### src/rtl/fifo_ctrl_pkg.sv
// Shared definitions for the FIFO write-side arbiter: FSM encoding and defaults.
// No logic of its own; imported by the arbiter and its round-robin picker.
// Default constants match the common 8-bit, 4-requester, 4-word-burst build.
package fifo_ctrl_pkg;

    // Arbiter FSM: IDLE arbitrates, BURST moves words, STALL waits out a full FIFO.
    typedef enum logic [1:0] {
        IDLE  = 2'd0,
        BURST = 2'd1,
        STALL = 2'd2
    } arb_state_t;

    localparam int DEF_DATA_WIDTH = 8;
    localparam int DEF_NUM_REQ    = 4;
    localparam int DEF_MAX_BURST  = 4;

endpackage

### src/rtl/rr_priority_picker.sv
// Round-robin picker: first set bit of req searching upward from ptr, wrapping.
// Latency: purely combinational, zero cycles.
// Backpressure: none; the caller decides when the pick is consumed.
module rr_priority_picker
    import fifo_ctrl_pkg::*;
#(
    parameter int NUM_REQ = DEF_NUM_REQ
) (
    input  logic [NUM_REQ-1:0]         req,
    input  logic [$clog2(NUM_REQ)-1:0] ptr,
    output logic [$clog2(NUM_REQ)-1:0] gnt_idx,
    output logic                       any_req
);
    localparam int IDX_W = $clog2(NUM_REQ);
    localparam logic [IDX_W-1:0] IDX_LAST = IDX_W'(NUM_REQ - 1);

    logic [IDX_W-1:0] cur;
    logic             found;

    // Walk all NUM_REQ positions starting at ptr; the first requester seen wins.
    always_comb begin
        gnt_idx = '0;
        found   = 1'b0;
        cur     = ptr;
        for (int k = 0; k < NUM_REQ; k++) begin
            if (!found && req[cur]) begin
                found   = 1'b1;
                gnt_idx = cur;
            end
            cur = (cur == IDX_LAST) ? '0 : cur + 1'b1;
        end
        any_req = found;
    end

endmodule

### src/rtl/fifo_wr_arbiter.sv
// Round-robin arbiter feeding one FIFO write port from NUM_REQ requesters in bursts.
// Latency: accepted word appears on wr_en/wrdata one clka cycle later; one idle cycle per grant.
// Backpressure: full drops req_ready combinationally and parks the FSM in STALL until it clears.
module fifo_wr_arbiter
    import fifo_ctrl_pkg::*;
#(
    parameter int DATA_WIDTH = DEF_DATA_WIDTH,
    parameter int NUM_REQ    = DEF_NUM_REQ,
    parameter int MAX_BURST  = DEF_MAX_BURST
) (
    input  logic                          clka,
    input  logic                          reset,
    input  logic [NUM_REQ-1:0]            req_valid,
    input  logic [NUM_REQ*DATA_WIDTH-1:0] req_data,
    output logic [NUM_REQ-1:0]            req_ready,
    input  logic                          full,
    output logic                          wr_en,
    output logic [DATA_WIDTH-1:0]         wrdata,
    output logic [$clog2(NUM_REQ)-1:0]    grant_id,
    output logic                          busy
);
    localparam int IDX_W = $clog2(NUM_REQ);
    localparam int CNT_W = $clog2(MAX_BURST) + 1;
    localparam logic [CNT_W-1:0] CNT_LAST = CNT_W'(MAX_BURST);
    localparam logic [IDX_W-1:0] IDX_LAST = IDX_W'(NUM_REQ - 1);

    arb_state_t            state;
    arb_state_t            state_nxt;
    logic [IDX_W-1:0]      rr_ptr;
    logic [IDX_W-1:0]      rr_ptr_nxt;
    logic [IDX_W-1:0]      grant_nxt;
    logic [IDX_W-1:0]      pick_idx;
    logic [IDX_W-1:0]      rr_rot;
    logic [CNT_W-1:0]      burst_cnt;
    logic [CNT_W-1:0]      burst_cnt_nxt;
    logic [CNT_W-1:0]      cnt_inc;
    logic                  pick_any;
    logic                  sel_valid;
    logic                  xfer;
    logic                  wr_en_nxt;
    logic [DATA_WIDTH-1:0] sel_data;
    logic [DATA_WIDTH-1:0] wrdata_nxt;

    rr_priority_picker #(
        .NUM_REQ (NUM_REQ)
    ) u_picker (
        .req     (req_valid),
        .ptr     (rr_ptr),
        .gnt_idx (pick_idx),
        .any_req (pick_any)
    );

    // Route the granted requester's valid and word; other requesters are ignored.
    always_comb begin
        sel_valid = 1'b0;
        sel_data  = '0;
        for (int i = 0; i < NUM_REQ; i++) begin
            if (grant_id == IDX_W'(i)) begin
                sel_valid = req_valid[i];
                sel_data  = req_data[i*DATA_WIDTH +: DATA_WIDTH];
            end
        end
    end

    // Only the granted requester sees ready, and only while bursting into a non-full FIFO.
    always_comb begin
        req_ready = '0;
        for (int i = 0; i < NUM_REQ; i++) begin
            req_ready[i] = (state == BURST) && !full && (grant_id == IDX_W'(i));
        end
    end

    assign xfer    = (state == BURST) && !full && sel_valid;
    assign cnt_inc = burst_cnt + 1'b1;
    assign rr_rot  = (grant_id == IDX_LAST) ? '0 : grant_id + 1'b1;
    assign busy    = (state != IDLE);

    // Next-state and next-register values; burst completion outranks a stall.
    always_comb begin
        state_nxt     = state;
        rr_ptr_nxt    = rr_ptr;
        grant_nxt     = grant_id;
        burst_cnt_nxt = burst_cnt;
        wr_en_nxt     = xfer;
        wrdata_nxt    = xfer ? sel_data : wrdata;
        case (state)
            IDLE: begin
                if (pick_any) begin
                    grant_nxt     = pick_idx;
                    burst_cnt_nxt = '0;
                    state_nxt     = BURST;
                end
            end
            BURST: begin
                if (xfer) begin
                    burst_cnt_nxt = cnt_inc;
                end
                if ((xfer && (cnt_inc == CNT_LAST)) || !sel_valid) begin
                    state_nxt  = IDLE;
                    rr_ptr_nxt = rr_rot;
                end else if (full) begin
                    state_nxt = STALL;
                end
            end
            STALL: begin
                if (!sel_valid) begin
                    state_nxt  = IDLE;
                    rr_ptr_nxt = rr_rot;
                end else if (!full) begin
                    state_nxt = BURST;
                end
            end
            default: begin
                state_nxt = IDLE;
            end
        endcase
    end

    // State and registered outputs; reset drops any word accepted in the reset cycle.
    always_ff @(posedge clka) begin
        if (reset) begin
            state     <= IDLE;
            rr_ptr    <= '0;
            burst_cnt <= '0;
            grant_id  <= '0;
            wr_en     <= 1'b0;
            wrdata    <= '0;
        end else begin
            state     <= state_nxt;
            rr_ptr    <= rr_ptr_nxt;
            burst_cnt <= burst_cnt_nxt;
            grant_id  <= grant_nxt;
            wr_en     <= wr_en_nxt;
            wrdata    <= wrdata_nxt;
        end
    end

endmodule

### config.mk
export PLATFORM = asap7
export DESIGN_NAME = fifo_wr_arbiter
export DESIGN_NICKNAME = d
export VERILOG_FILES = /design/src/rtl/fifo_ctrl_pkg.sv /design/src/rtl/rr_priority_picker.sv /design/src/rtl/fifo_wr_arbiter.sv
export SDC_FILE = /design/constraint.sdc
export NUM_CORES = 1
export LEC_CHECK = 0
export ABC_AREA = 1
export ABC_CLOCK_PERIOD_IN_PS = 510
export BUFFER_PORTS_ARGS = -buffer_cell BUFx2_ASAP7_75t_R
export CORE_MARGIN = 1
export CORE_UTILIZATION = 54
export CORNER = WC
export CTS_BUF_LIST = BUFx8_ASAP7_75t_R
export DETAILED_ROUTE_END_ITERATION = 8
export GPL_TIMING_DRIVEN = 0
export PLACE_DENSITY = 0.84
export SLEW_MARGIN = 20
export SYNTH_ARGS = -nofsm -noshare
export SYNTH_HDL_FRONTEND = slang
export SYNTH_SLANG_ARGS = --single-unit
### constraint.sdc
# times in ps, capacitances in fF
create_clock -name clka -period 510 [get_ports clka]
set_clock_uncertainty 15 [all_clocks]
set_input_delay 0 -clock clka [delete_from_list [all_inputs] [get_ports clka]]
set_output_delay 0 -clock clka [all_outputs]
set_load 0.5 [all_outputs]
# Word level (Yosys, flattened, before mapping)
# Index checks and enable logic that the tools add are counted.
[word_totals]
reg_bits = 18
inputBits = 39
out_inout_bits = 16
[op_classes]
n_addsub = 5
n_lt_le_gt_ge = 4
reduce_logical = 25
n_eq_ne = 15
muxes = 40
[op_table]
columns = ["operator", "n"]
rows = [
  ["$mux 8", 4],
  ["$mux 2", 15],
  ["$eq 2x2->1 const B", 6],
  ["$lt 2x3->1 const B", 4],
  ["$mux 1", 12],
  ["$logic_and 1x1->1", 10],
  ["$reduce_and 3->1", 3],
  ["$add 2x1->2 const B", 4],
  ["$bmux 1 s2", 4],
  ["$mux 3", 2],
  ["$ne 2x2->1 const B", 3],
  ["$pmux 2 s3", 1],
  ["$pmux 3 s2", 1],
  ["$reduce_bool 2->1", 3],
  ["$logic_not 1->1", 5],
  ["$eq 2x1->1 const B", 2],
  ["$logic_not 2->1", 2],
  ["$pmux 2 s2", 1],
  ["$add 3x1->3 const B", 1],
  ["$eq 3x3->1 const B", 1],
  ["$ne 3x2->1 const B", 1],
  ["$ne 3x3->1 const B", 1],
  ["$ne 2x1->1 const B", 1],
  ["$reduce_and 2->1", 1],
  ["$logic_or 1x1->1", 1],
]

# Longest topological paths before layout
# Gate-level depths: netlist (run 1).
[logic_depth]
depth_word = 14
depth_mapped = 10
ltp_nobuf = 9

# Hierarchy
# From an unflattened synthesis (run 1), not the netlist that was laid out.
[unflattened]
cells_unflattened = 230
hier_area_um2 = 25.311
[modules_own_cells]
columns = ["module", "area_each_um2", "seq_area_each_um2", "n_inst", "cells_per_inst"]
rows = [
  ["fifo_wr_arbiter", 19.348, 5.249, 1, 173],
  ["rr_priority_picker", 5.963, 0.000, 1, 57],
]

# Least setup slack after synthesis (run 1)
# No wires, ideal clock.
[synth_timing]
path_kind = "register to register"
from = "register rr_ptr[0]"
to = "register grant_id[1]"
path_stages_with_launch = 10
setup_ps = 29.2
t_arrival_ps = 383.9
setup_slack_ps = 81.9
required_time_ps = 465.8
cell_sequence = "DFFHQNx1 -> BUFx12f -> XOR2x1 -> INVx2 -> AND2x4 -> NOR2x2 -> AOI21x1 -> INVx2 -> AO21x1 -> NOR2x2"
[synth_between]
elab_chain_cells = 13
word_cells_on_any_way = 32
classes_between = "3 x add/sub; 3 x eq/ne; 19 x mux; 7 x reduce/logical"
[synth_lines]
columns = ["item", "line", "text"]
rows = [
  ["start: declaration", "fifo_wr_arbiter.sv:29", "logic [IDX_W-1:0] rr_ptr;"],
  ["start signal: assignment", "fifo_wr_arbiter.sv:130", "rr_ptr <= rr_ptr_nxt;"],
  ["parallel branches: the longest is 13 deep, another holds $add 2x1->2", "n/a", ""],
  ["end signal: assignment", "fifo_wr_arbiter.sv:132", "grant_id <= grant_nxt;"],
  ["end: declaration", "fifo_wr_arbiter.sv:19", "output logic [$clog2(NUM_REQ)-1:0] grant_id,"],
]
# Several ways; the timed one is not identified. The select of a mux whose other input is x is not followed.
# A chain may end at the register's enable or synchronous reset.

# Final worst setup path (run 1)
[layout_timing]
from = "register grant_id[0]"
to = "output port req_ready[3]"
[layout_between]
elab_chain_cells = 2
[layout_lines]
columns = ["item", "line", "text"]
rows = [
  ["$eq 2x2->1", "fifo_wr_arbiter.sv:69", "req_ready[i] = (state == BURST) && !full && (grant_id == IDX_W'(i));"],
  ["$logic_and 1x1->1", "fifo_wr_arbiter.sv:69", ""],
  ["end: declaration", "fifo_wr_arbiter.sv:15", "output logic [NUM_REQ-1:0] req_ready,"],
]
# No other way between the ends.

==> results.toml, run 1 <==
[setup_path]
path_class = "reg2out"
worstPathRequired_ps = 495
reg2reg_slack_ps = 66
r2r_end = "grant_id[1]"
cp_slowest_cell = "DFFHQNx1"
arrival_ps = 448
cpLargestDelayFamily = "buffers and inverters"
crit_buf_inv = 6
path_cells = "BUFx12f, INVx5, BUFx12f, NAND2x1, BUFx2, INVx1, AND2x2, BUFx2"
critPathMaxFanout = 10
reg2reg_depth = 9
cp-start-kind = "flip-flop"
reg2reg_from = "rr_ptr[0]"
end_kind = "output port"
max_stage_delay_ps = 89

[grt]
grt_max_degree = 11
grt_overflow = 0
grtUsageTotal_pct = 8.11
grt_pass1_wl_um = 730
grt_pass1_vias = 1707

[sta]
rsz0062_at_grt = "no"
worst_hold_slack_ps = 14.2
finalCriticalPeriod_ps = 463
slew_viol_final = 0
relSlewSlack_pct = 57.3
period_share_pct = 90.7
timing.setup.tns_ps = 0
hold_viol_final = 0
max_freq_ghz = 2.16
worst_pin_slew_ps = 137
setup_violations = 0

[run_status]
status = "finished clean"

[place]
dp_hpwl_um = 369
port_buffers = 53
place_congestion = 0.509
dp.cells = 290

[floorplanning]
die_w_um = 8.45
die-area_um2 = 71.4
io_pins = 55
fp.dieH_um = 8.45
core_um2 = 39.6
initial_utilization_pct = 56.8
rows = 23

[synthesis]
synth_seq_cells = 18
synth-seq-area-share_pct = 23.4
synth_top_area_share_pct = 23.4
postSynthAreaPerCell_um2 = 0.118
synth_compound_area_share_pct = 34.4
synth_xor_area_share_pct = 1.49
synthesis.area_um2 = 22.5
synth_comb_area_leader = "compound AO/OA/AOI/OAI gates"
syn_inst = 191
synth_fa_ha_area_share_pct = 0
synth_area_leaders = "DFFHQNx1 (23%), OAI21x1 (10%), INVx1 (7.2%)"
synth_top_area_cell = "DFFHQNx1"
yosys_warnings = 1
yosys.area_share.simple_pct = 27.2
syn_nets = 230
ys_types = 30

[cts]
ctsResizeCount = 0
cts_sinks = 18
cts_tree = "done"
numCtsBuffers = 3
clk_pin_slew_ps = 21
cts_root_buf = "BUFx8"
clock_latency_ps = 63
cts_max_level = 1
clk_path_buf_depth = 2

[power_and_ir_drop]
p_leak_nw = 361
power_mw = 0.227
power.density_nw_per_um2 = 7860
ir_drop_mv = 2.48

[routing]
wl_per_cell_um = 1.48
drt-initial-drc-count = 23
ant_nets = 0
drt-pass1-iter-count = 3
route.vias.total = 1790
routed_wl_um = 449
viasPerCell = 5.91
remaining_drc_errors = 0

[layout]
final_cell_mix = "BUFx2 (65), INVx1 (37), OAI21x1 (20)"
layout.nets = 298
instances_no_fill = 303
area_growth_pct = 28.7
layout_commonest_cell = "BUFx2"
drive_gt1_share_pct = 43.2
n_antenna_cell = 0

[hold_path]
min_to = "wrdata[5]"
hp-start = "req_data[5]"
hp-class = "in2reg"
hold-path-cell-count = 5

[run]
max_cap_violations = 0
## flip-flops by register name, summed over array words and instances (netlist names)
signal / cells
burst_cnt: 3
grant_id: 2
rr_ptr: 2
state: 2
wr_en: 1
wrdata: 8
## cell families (layout without fill, tap and decap cells)
group / Yosys count / after routing
compound gates: 62 / 62
simple gates: 61 / 61
buf+inv: 48 / 114
flops: 18 / 18
xor+xnor: 2 / 2
## cell type report
class	count	area, um2
Buffer	6	1.08
Clock buffer	3	0.525
Fill cell	206	10.6
Inverter	42	1.97
Multi-Input combinational cell	125	14.2
Sequential cell	18	5.25
Tap cell	46	1.34
Timing Repair Buffer	63	4.59
## layer usage
layer	vias to the layer above	routed length (um)	GRT usage [%]
M5	0	28	2.96
M7	-	0	0
M4	29	51	3.00
M1	760	-	-
M3	93	194	15.3
M2	908	174	18.5
M6	0	0	0
## worst register-to-register path, stage delays in order, from the launching register on
cell and delay (ps):
DFFHQNx1 89, BUFx12f 38, XOR2x1 55, INVx2 27
OAI21x1 21, AOI21x1 30, AOI21x1 64, INVx2 28
AO21x1 45, NOR2x2 15
## through the flow
step	worst slack [ps]	cell area, um2	util, %
CTS	44.5	28.9	73.1
floorplan	81.9	22.5	-
finish	47.3	28.9	73.1
global placement	60.9	27.7	69.9
detailed placement	59.0	27.7	69.9
global route	33.5	28.9	73.1
## power breakdown
part	switching, mW	leakage [nW]	internal (mW)
Clock	0.0101	9.90	0.0157
Combinational	0.0829	304	0.0686
Sequential	0.00445	47.0	0.0454
Total	0.0975	361	0.130
## how the worst max path moves through the flow
stage	start	end	slack, ps	cells after the start
floorplan	rr_ptr[0]	grant_id[1]	82	9
global placement	rr_ptr[0]	grant_id[1]	61	10
detailed placement	rr_ptr[0]	grant_id[1]	59	9
CTS	grant_id[0]	req_ready[3]	44	8
global route	grant_id[0]	req_ready[3]	34	8
finish	grant_id[0]	req_ready[3]	47	8
## repair_timing
| item | in CTS | in global routing |
|---|---|---|
| endpoints found under the hold margin | 14 | 0 |
| hold buffers | 10 | 0 |
| setup buffers | 0 | 0 |
## cell usage after synthesis (all sizes together)
library cell,instances
AND3,9
OA22,7
AOI211,1
OA21,5
NAND3,3
AO22,15
OR3,4
NOR2,21
XOR2,1
AOI21,9
OR2,1
AOI22,1
DFFHQN,18
AND2,7
BUF,6
OAI22,1
INV,42
OAI21,20
NOR3,2
XNOR2,1
NAND2,14
AO21,3
Power figures use the tool's default switching activity.
==> run 2, diff against run 1 <==
- REMOVE_ABC_BUFFERS: not set -> 1
- SKIP_LAST_GASP: not set -> 1
==> results.toml, run 2 (synthesis results as in run 1) <==
[cts]
cts_root_buf = "BUFx8"
clock_latency_ps = 63
cts_sinks = 18
clk_pin_slew_ps = 22
cts_setup_buffers = 0
numCtsBuffers = 3
cts_tree = "done"
clk_path_buf_depth = 2
cts_max_level = 1

[sta]
rsz0062_at_grt = "no"
period_share_pct = 94.0
relSlewSlack_pct = 52.9
hold_viol_final = 0
slew_viol_final = 0
timing.setup.tns_ps = 0
max_freq_ghz = 2.09
setup_violations = 0
finalCriticalPeriod_ps = 479
worst_pin_slew_ps = 151

[layout]
layout.nets = 293
regMostFlops = "wrdata"
finalInstanceArea_um2 = 28.2
largest_reg_flops = 8
area_growth_pct = 25.4
reg.largest.list = "wrdata (8), burst_cnt (3)"
n_antenna_cell = 0
drive_gt1_share_pct = 43.1
layout_commonest_cell = "BUFx2"
final_cell_mix = "BUFx2 (64), INVx1 (37), OAI21x1 (20)"

[power_and_ir_drop]
p_leak_nw = 338
ir_drop_mv = 2.81
power.density_nw_per_um2 = 7880

[routing]
drt-m2-wl_um = 171
wl_per_cell_um = 1.48
ant_nets = 0
drt-pass1-iter-count = 2
routed_wl_um = 443
drt-initial-drc-count = 12
viasPerCell = 6.05
route.vias.total = 1810
route.m4.wl_um = 57
remaining_drc_errors = 0
dr_wl_m3_um = 192

[floorplanning]
fp.dieH_um = 8.45
die-area_um2 = 71.4
io_pins = 55
initial_utilization_pct = 56.8
core_um2 = 39.6
rows = 23
die_w_um = 8.45

[grt]
grt_overflow = 0
grt_util_m3_pct = 15.4
gr-usage-m2_pct = 17.9
grt_pass1_vias = 1677
grtUsageTotal_pct = 7.97
grt_pass1_wl_um = 718
m4_usage_pct = 3.24
grt.busiest_layer = "M2"
grt_max_degree = 16

[run_status]
status = "finished clean"

[setup_path]
arrival_ps = 510
worstPathRequired_ps = 540
critPathMaxFanout = 10
cp-start-kind = "flip-flop"
end_kind = "flip-flop"
path_class = "reg2reg"
reg2reg_depth = 9

[place]
place_congestion = 0.503
placed_cell_area_um2 = 26.7
dp_hpwl_um = 348
port_buffers = 54

[run]
max_cap_violations = 0

[hold_path]
hold-path-cell-count = 5
hp-class = "in2reg"
-- run 2: through the flow --
step / worst slack, ps / hold WS [ps] / instances / utilization [%] / power, mW
after global placement: 9.38 / 34.8 / 285 / 67.4 / 0.189
after floorplan: 38.1 / -23.7 / 185 / - / 0.169
after detailed placement: 7.10 / 35.4 / 285 / 67.4 / 0.191
after global routing: 11.2 / 14.3 / 299 / 71.2 / 0.231
after CTS: 11.3 / 13.1 / 299 / 71.0 / 0.223
final: 30.6 / 13.5 / 299 / 71.2 / 0.222
-- run 2: what timing repair did --
item / 4_1_cts / 5_1_grt
resized for setup: 0 / 2
hold buffers: 10 / 0
setup endpoints to repair: 0 / 2
hold endpoints to repair: 14 / 0
-- run 2: critical path: stages, from the launching register on --
cell	delay, ps
DFFHQNx2	136
INVx2	38
NOR2x1	32
NOR2x1	30
AND2x4	39
NOR2x2	21
AOI21x1	60
INVx2	28
AO21x1	45
NOR2x2	15
-- run 2: path summary, 6_finish.rpt --
kind                                  start          end  slack [ps]
worst max-delay path              rr_ptr[0]  grant_id[1]          31
worst min-delay path            req_data[4]    wrdata[4]          13
worst max register to register    rr_ptr[0]  grant_id[1]          31
worst min register to register    wrdata[7]    wrdata[7]          84
-- run 2: cell type report --
| class | instances | area, um2 |
|---|---|---|
| Multi-Input combinational cell | 125 | 14.2 |
| Fill cell | 216 | 11.4 |
| Sequential cell | 18 | 5.26 |
| Timing Repair Buffer | 64 | 4.67 |
| Inverter | 42 | 1.97 |
| Tap cell | 46 | 1.34 |
| Clock buffer | 4 | 0.700 |
-- run 2: power breakdown --
| group | total, mW | switching (mW) | internal (mW) |
|---|---|---|---|
| sequential | 0.0569 | 0.0113 | 0.0456 |
| combinational | 0.133 | 0.0743 | 0.0587 |
| clock | 0.0317 | 0.0109 | 0.0208 |
-- run 2: metal layers --
layer | vias to the layer above | part of all wire, %
M1 | 751 | -
M2 | 919 | 39
M3 | 113 | 43
M4 | 27 | 13
M5 | 0 | 4.7
M6 | 0 | 0
M7 | - | 0
==> run 3, diff against run 2 <==
- ABC_CLOCK_PERIOD_IN_PS: 510 -> 594
- CORE_UTILIZATION: 54 -> 58
- PLACE_DENSITY: 0.84 -> 0.89
- SKIP_LAST_GASP: 1 -> not set
- clock period: 510 -> 594 ps (I/O delays scaled with it)
==> results.toml, run 3 (synthesis results as in run 1) <==
[floorplanning]
die-area_um2 = 67.6
die_w_um = 8.22
initial_utilization_pct = 61.4
rows = 22
io_pins = 55
fp.dieH_um = 8.22
core_um2 = 36.6

[layout]
largest_reg_flops = 8
drive_gt1_share_pct = 42.1
fillers = 196
instances_no_fill = 296
regMostFlops = "wrdata"
finalInstanceArea_um2 = 28.0
layout.nets = 292
reg.largest.list = "wrdata (8), burst_cnt (3)"
final_util_pct = 76.5
multi_input_area_um2 = 14.2
layout_commonest_cell = "BUFx2"
area_growth_pct = 24.5
final_cell_mix = "BUFx2 (63), INVx1 (37), OAI21x1 (20)"
regArea_um2 = 5.25
n_antenna_cell = 0

[sta]
slew_viol_final = 0
relSlewSlack_pct = 31.5
timing.setup.tns_ps = 0
rsz0062_at_grt = "no"
max_freq_ghz = 2.01
finalCriticalPeriod_ps = 498
worst_pin_slew_ps = 219
hold_viol_final = 0
setup_violations = 0
period_share_pct = 83.9

[setup_path]
reg2reg_from = "rr_ptr[0]"
max_stage_delay_ps = 149
end_kind = "flip-flop"
r2r_end = "grant_id[1]"
cp_slowest_cell = "DFFHQNx1"
reg2reg_depth = 8
path_cells = "XOR2x1, INVx2, OAI21x1, AOI21x1, AOI21x1, INVx2, AO21x1, NOR2x2"
critPathMaxFanout = 10
arrival_ps = 529
cpLargestDelayFamily = "compound AO/OA/AOI/OAI gates"
worstPathRequired_ps = 625
reg2reg_slack_ps = 96
crit_buf_inv = 2
cp-start-kind = "flip-flop"
path_class = "reg2reg"

[place]
dp.cells = 283
place_congestion = 0.501
placed_cell_area_um2 = 26.6
dp_hpwl_um = 347
port_buffers = 54

[run_status]
status = "finished clean"

[power_and_ir_drop]
p_leak_nw = 336
power_mw = 0.190
ir_drop_mv = 2.33
power.density_nw_per_um2 = 6800

[cts]
cts_sinks = 18
clk_path_buf_depth = 2
cts_hold_buf = 9
cts_setup_buffers = 0
ctsResizeCount = 0
cts_tree = "done"
clock_latency_ps = 63
clk_pin_slew_ps = 21
cts_root_buf = "BUFx8"
numCtsBuffers = 3
cts_max_level = 1

[grt]
grt_pass1_vias = 1720
grt_max_degree = 16
grt_pass1_wl_um = 731
grtUsageTotal_pct = 8.52
grt_overflow = 0

[routing]
viasPerCell = 6.05
route.vias.total = 1792
remaining_drc_errors = 0
route.m4.wl_um = 46
dr_wl_m3_um = 195
drt-initial-drc-count = 19
drt-pass1-iter-count = 2
drt-m2-wl_um = 174
wl_per_cell_um = 1.49
ant_nets = 0
routed_wl_um = 442

[hold_path]
hp-start = "reset"
hold-path-cell-count = 4
min_to = "grant_id[1]"
hp-class = "in2reg"

[run]
max_cap_violations = 0
==> run 3: changes by cell type in the layout (fill, tap and decap cells not counted), sizes merged <==
| cell | before | now |
|---|---|---|
| BUF | 68 | 67 |
==> run 3: cell type report <==
class	count	area share, %
Timing Repair Buffer	63	16.4
Clock buffer	4	2.50
Multi-Input combinational cell	125	50.7
Inverter	42	7.04
Sequential cell	18	18.8
Tap cell	44	4.59
==> run 3: worst reg2reg max path, stage by stage, from the launching register on <==
cell      delay [ps]
DFFHQNx1         149
XOR2x1            79
INVx2             29
OAI21x1           21
AOI21x1           32
AOI21x1           65
INVx2             30
AO21x1            47
NOR2x2            16
==> run 3: where the power goes <==
group | switching [mW] | internal, mW
registers | 0.00961 | 0.0390
logic | 0.0634 | 0.0508
clock network | 0.00910 | 0.0178
total | 0.0822 | 0.108
==> run 3: metrics by stage <==
stage | worst slack, ps | hold WS (ps)
3_3_place_gp | 94.9 | 35.7
5_1_grt | 74.5 | 4.38
2_1_floorplan | 122 | -23.7
6_report | 95.9 | 2.31
4_1_cts | 94.2 | 1.91
3_5_place_dp | 93.0 | 35.6
==> run 3: worst max path at each step <==
stage | startpoint | to | slack [ps] | depth (start not counted)
finish | rr_ptr[0] | grant_id[1] | 96 | 8
global route | rr_ptr[0] | grant_id[1] | 74 | 8
CTS | rr_ptr[0] | grant_id[1] | 94 | 8
detailed placement | rr_ptr[0] | grant_id[1] | 93 | 8
global placement | rr_ptr[0] | grant_id[1] | 95 | 8
floorplan | rr_ptr[0] | grant_id[1] | 122 | 8
==> run 3: metal layers <==
layer  GRT usage [%]  vias up  share of wire [%]
M1                 -      750                  -
M2              18.9      905                 39
M3              16.6      109                 44
M4              2.83       28                 10
M5              3.35        0                5.7
M6                 0        0                  0
M7                 0        -                  0
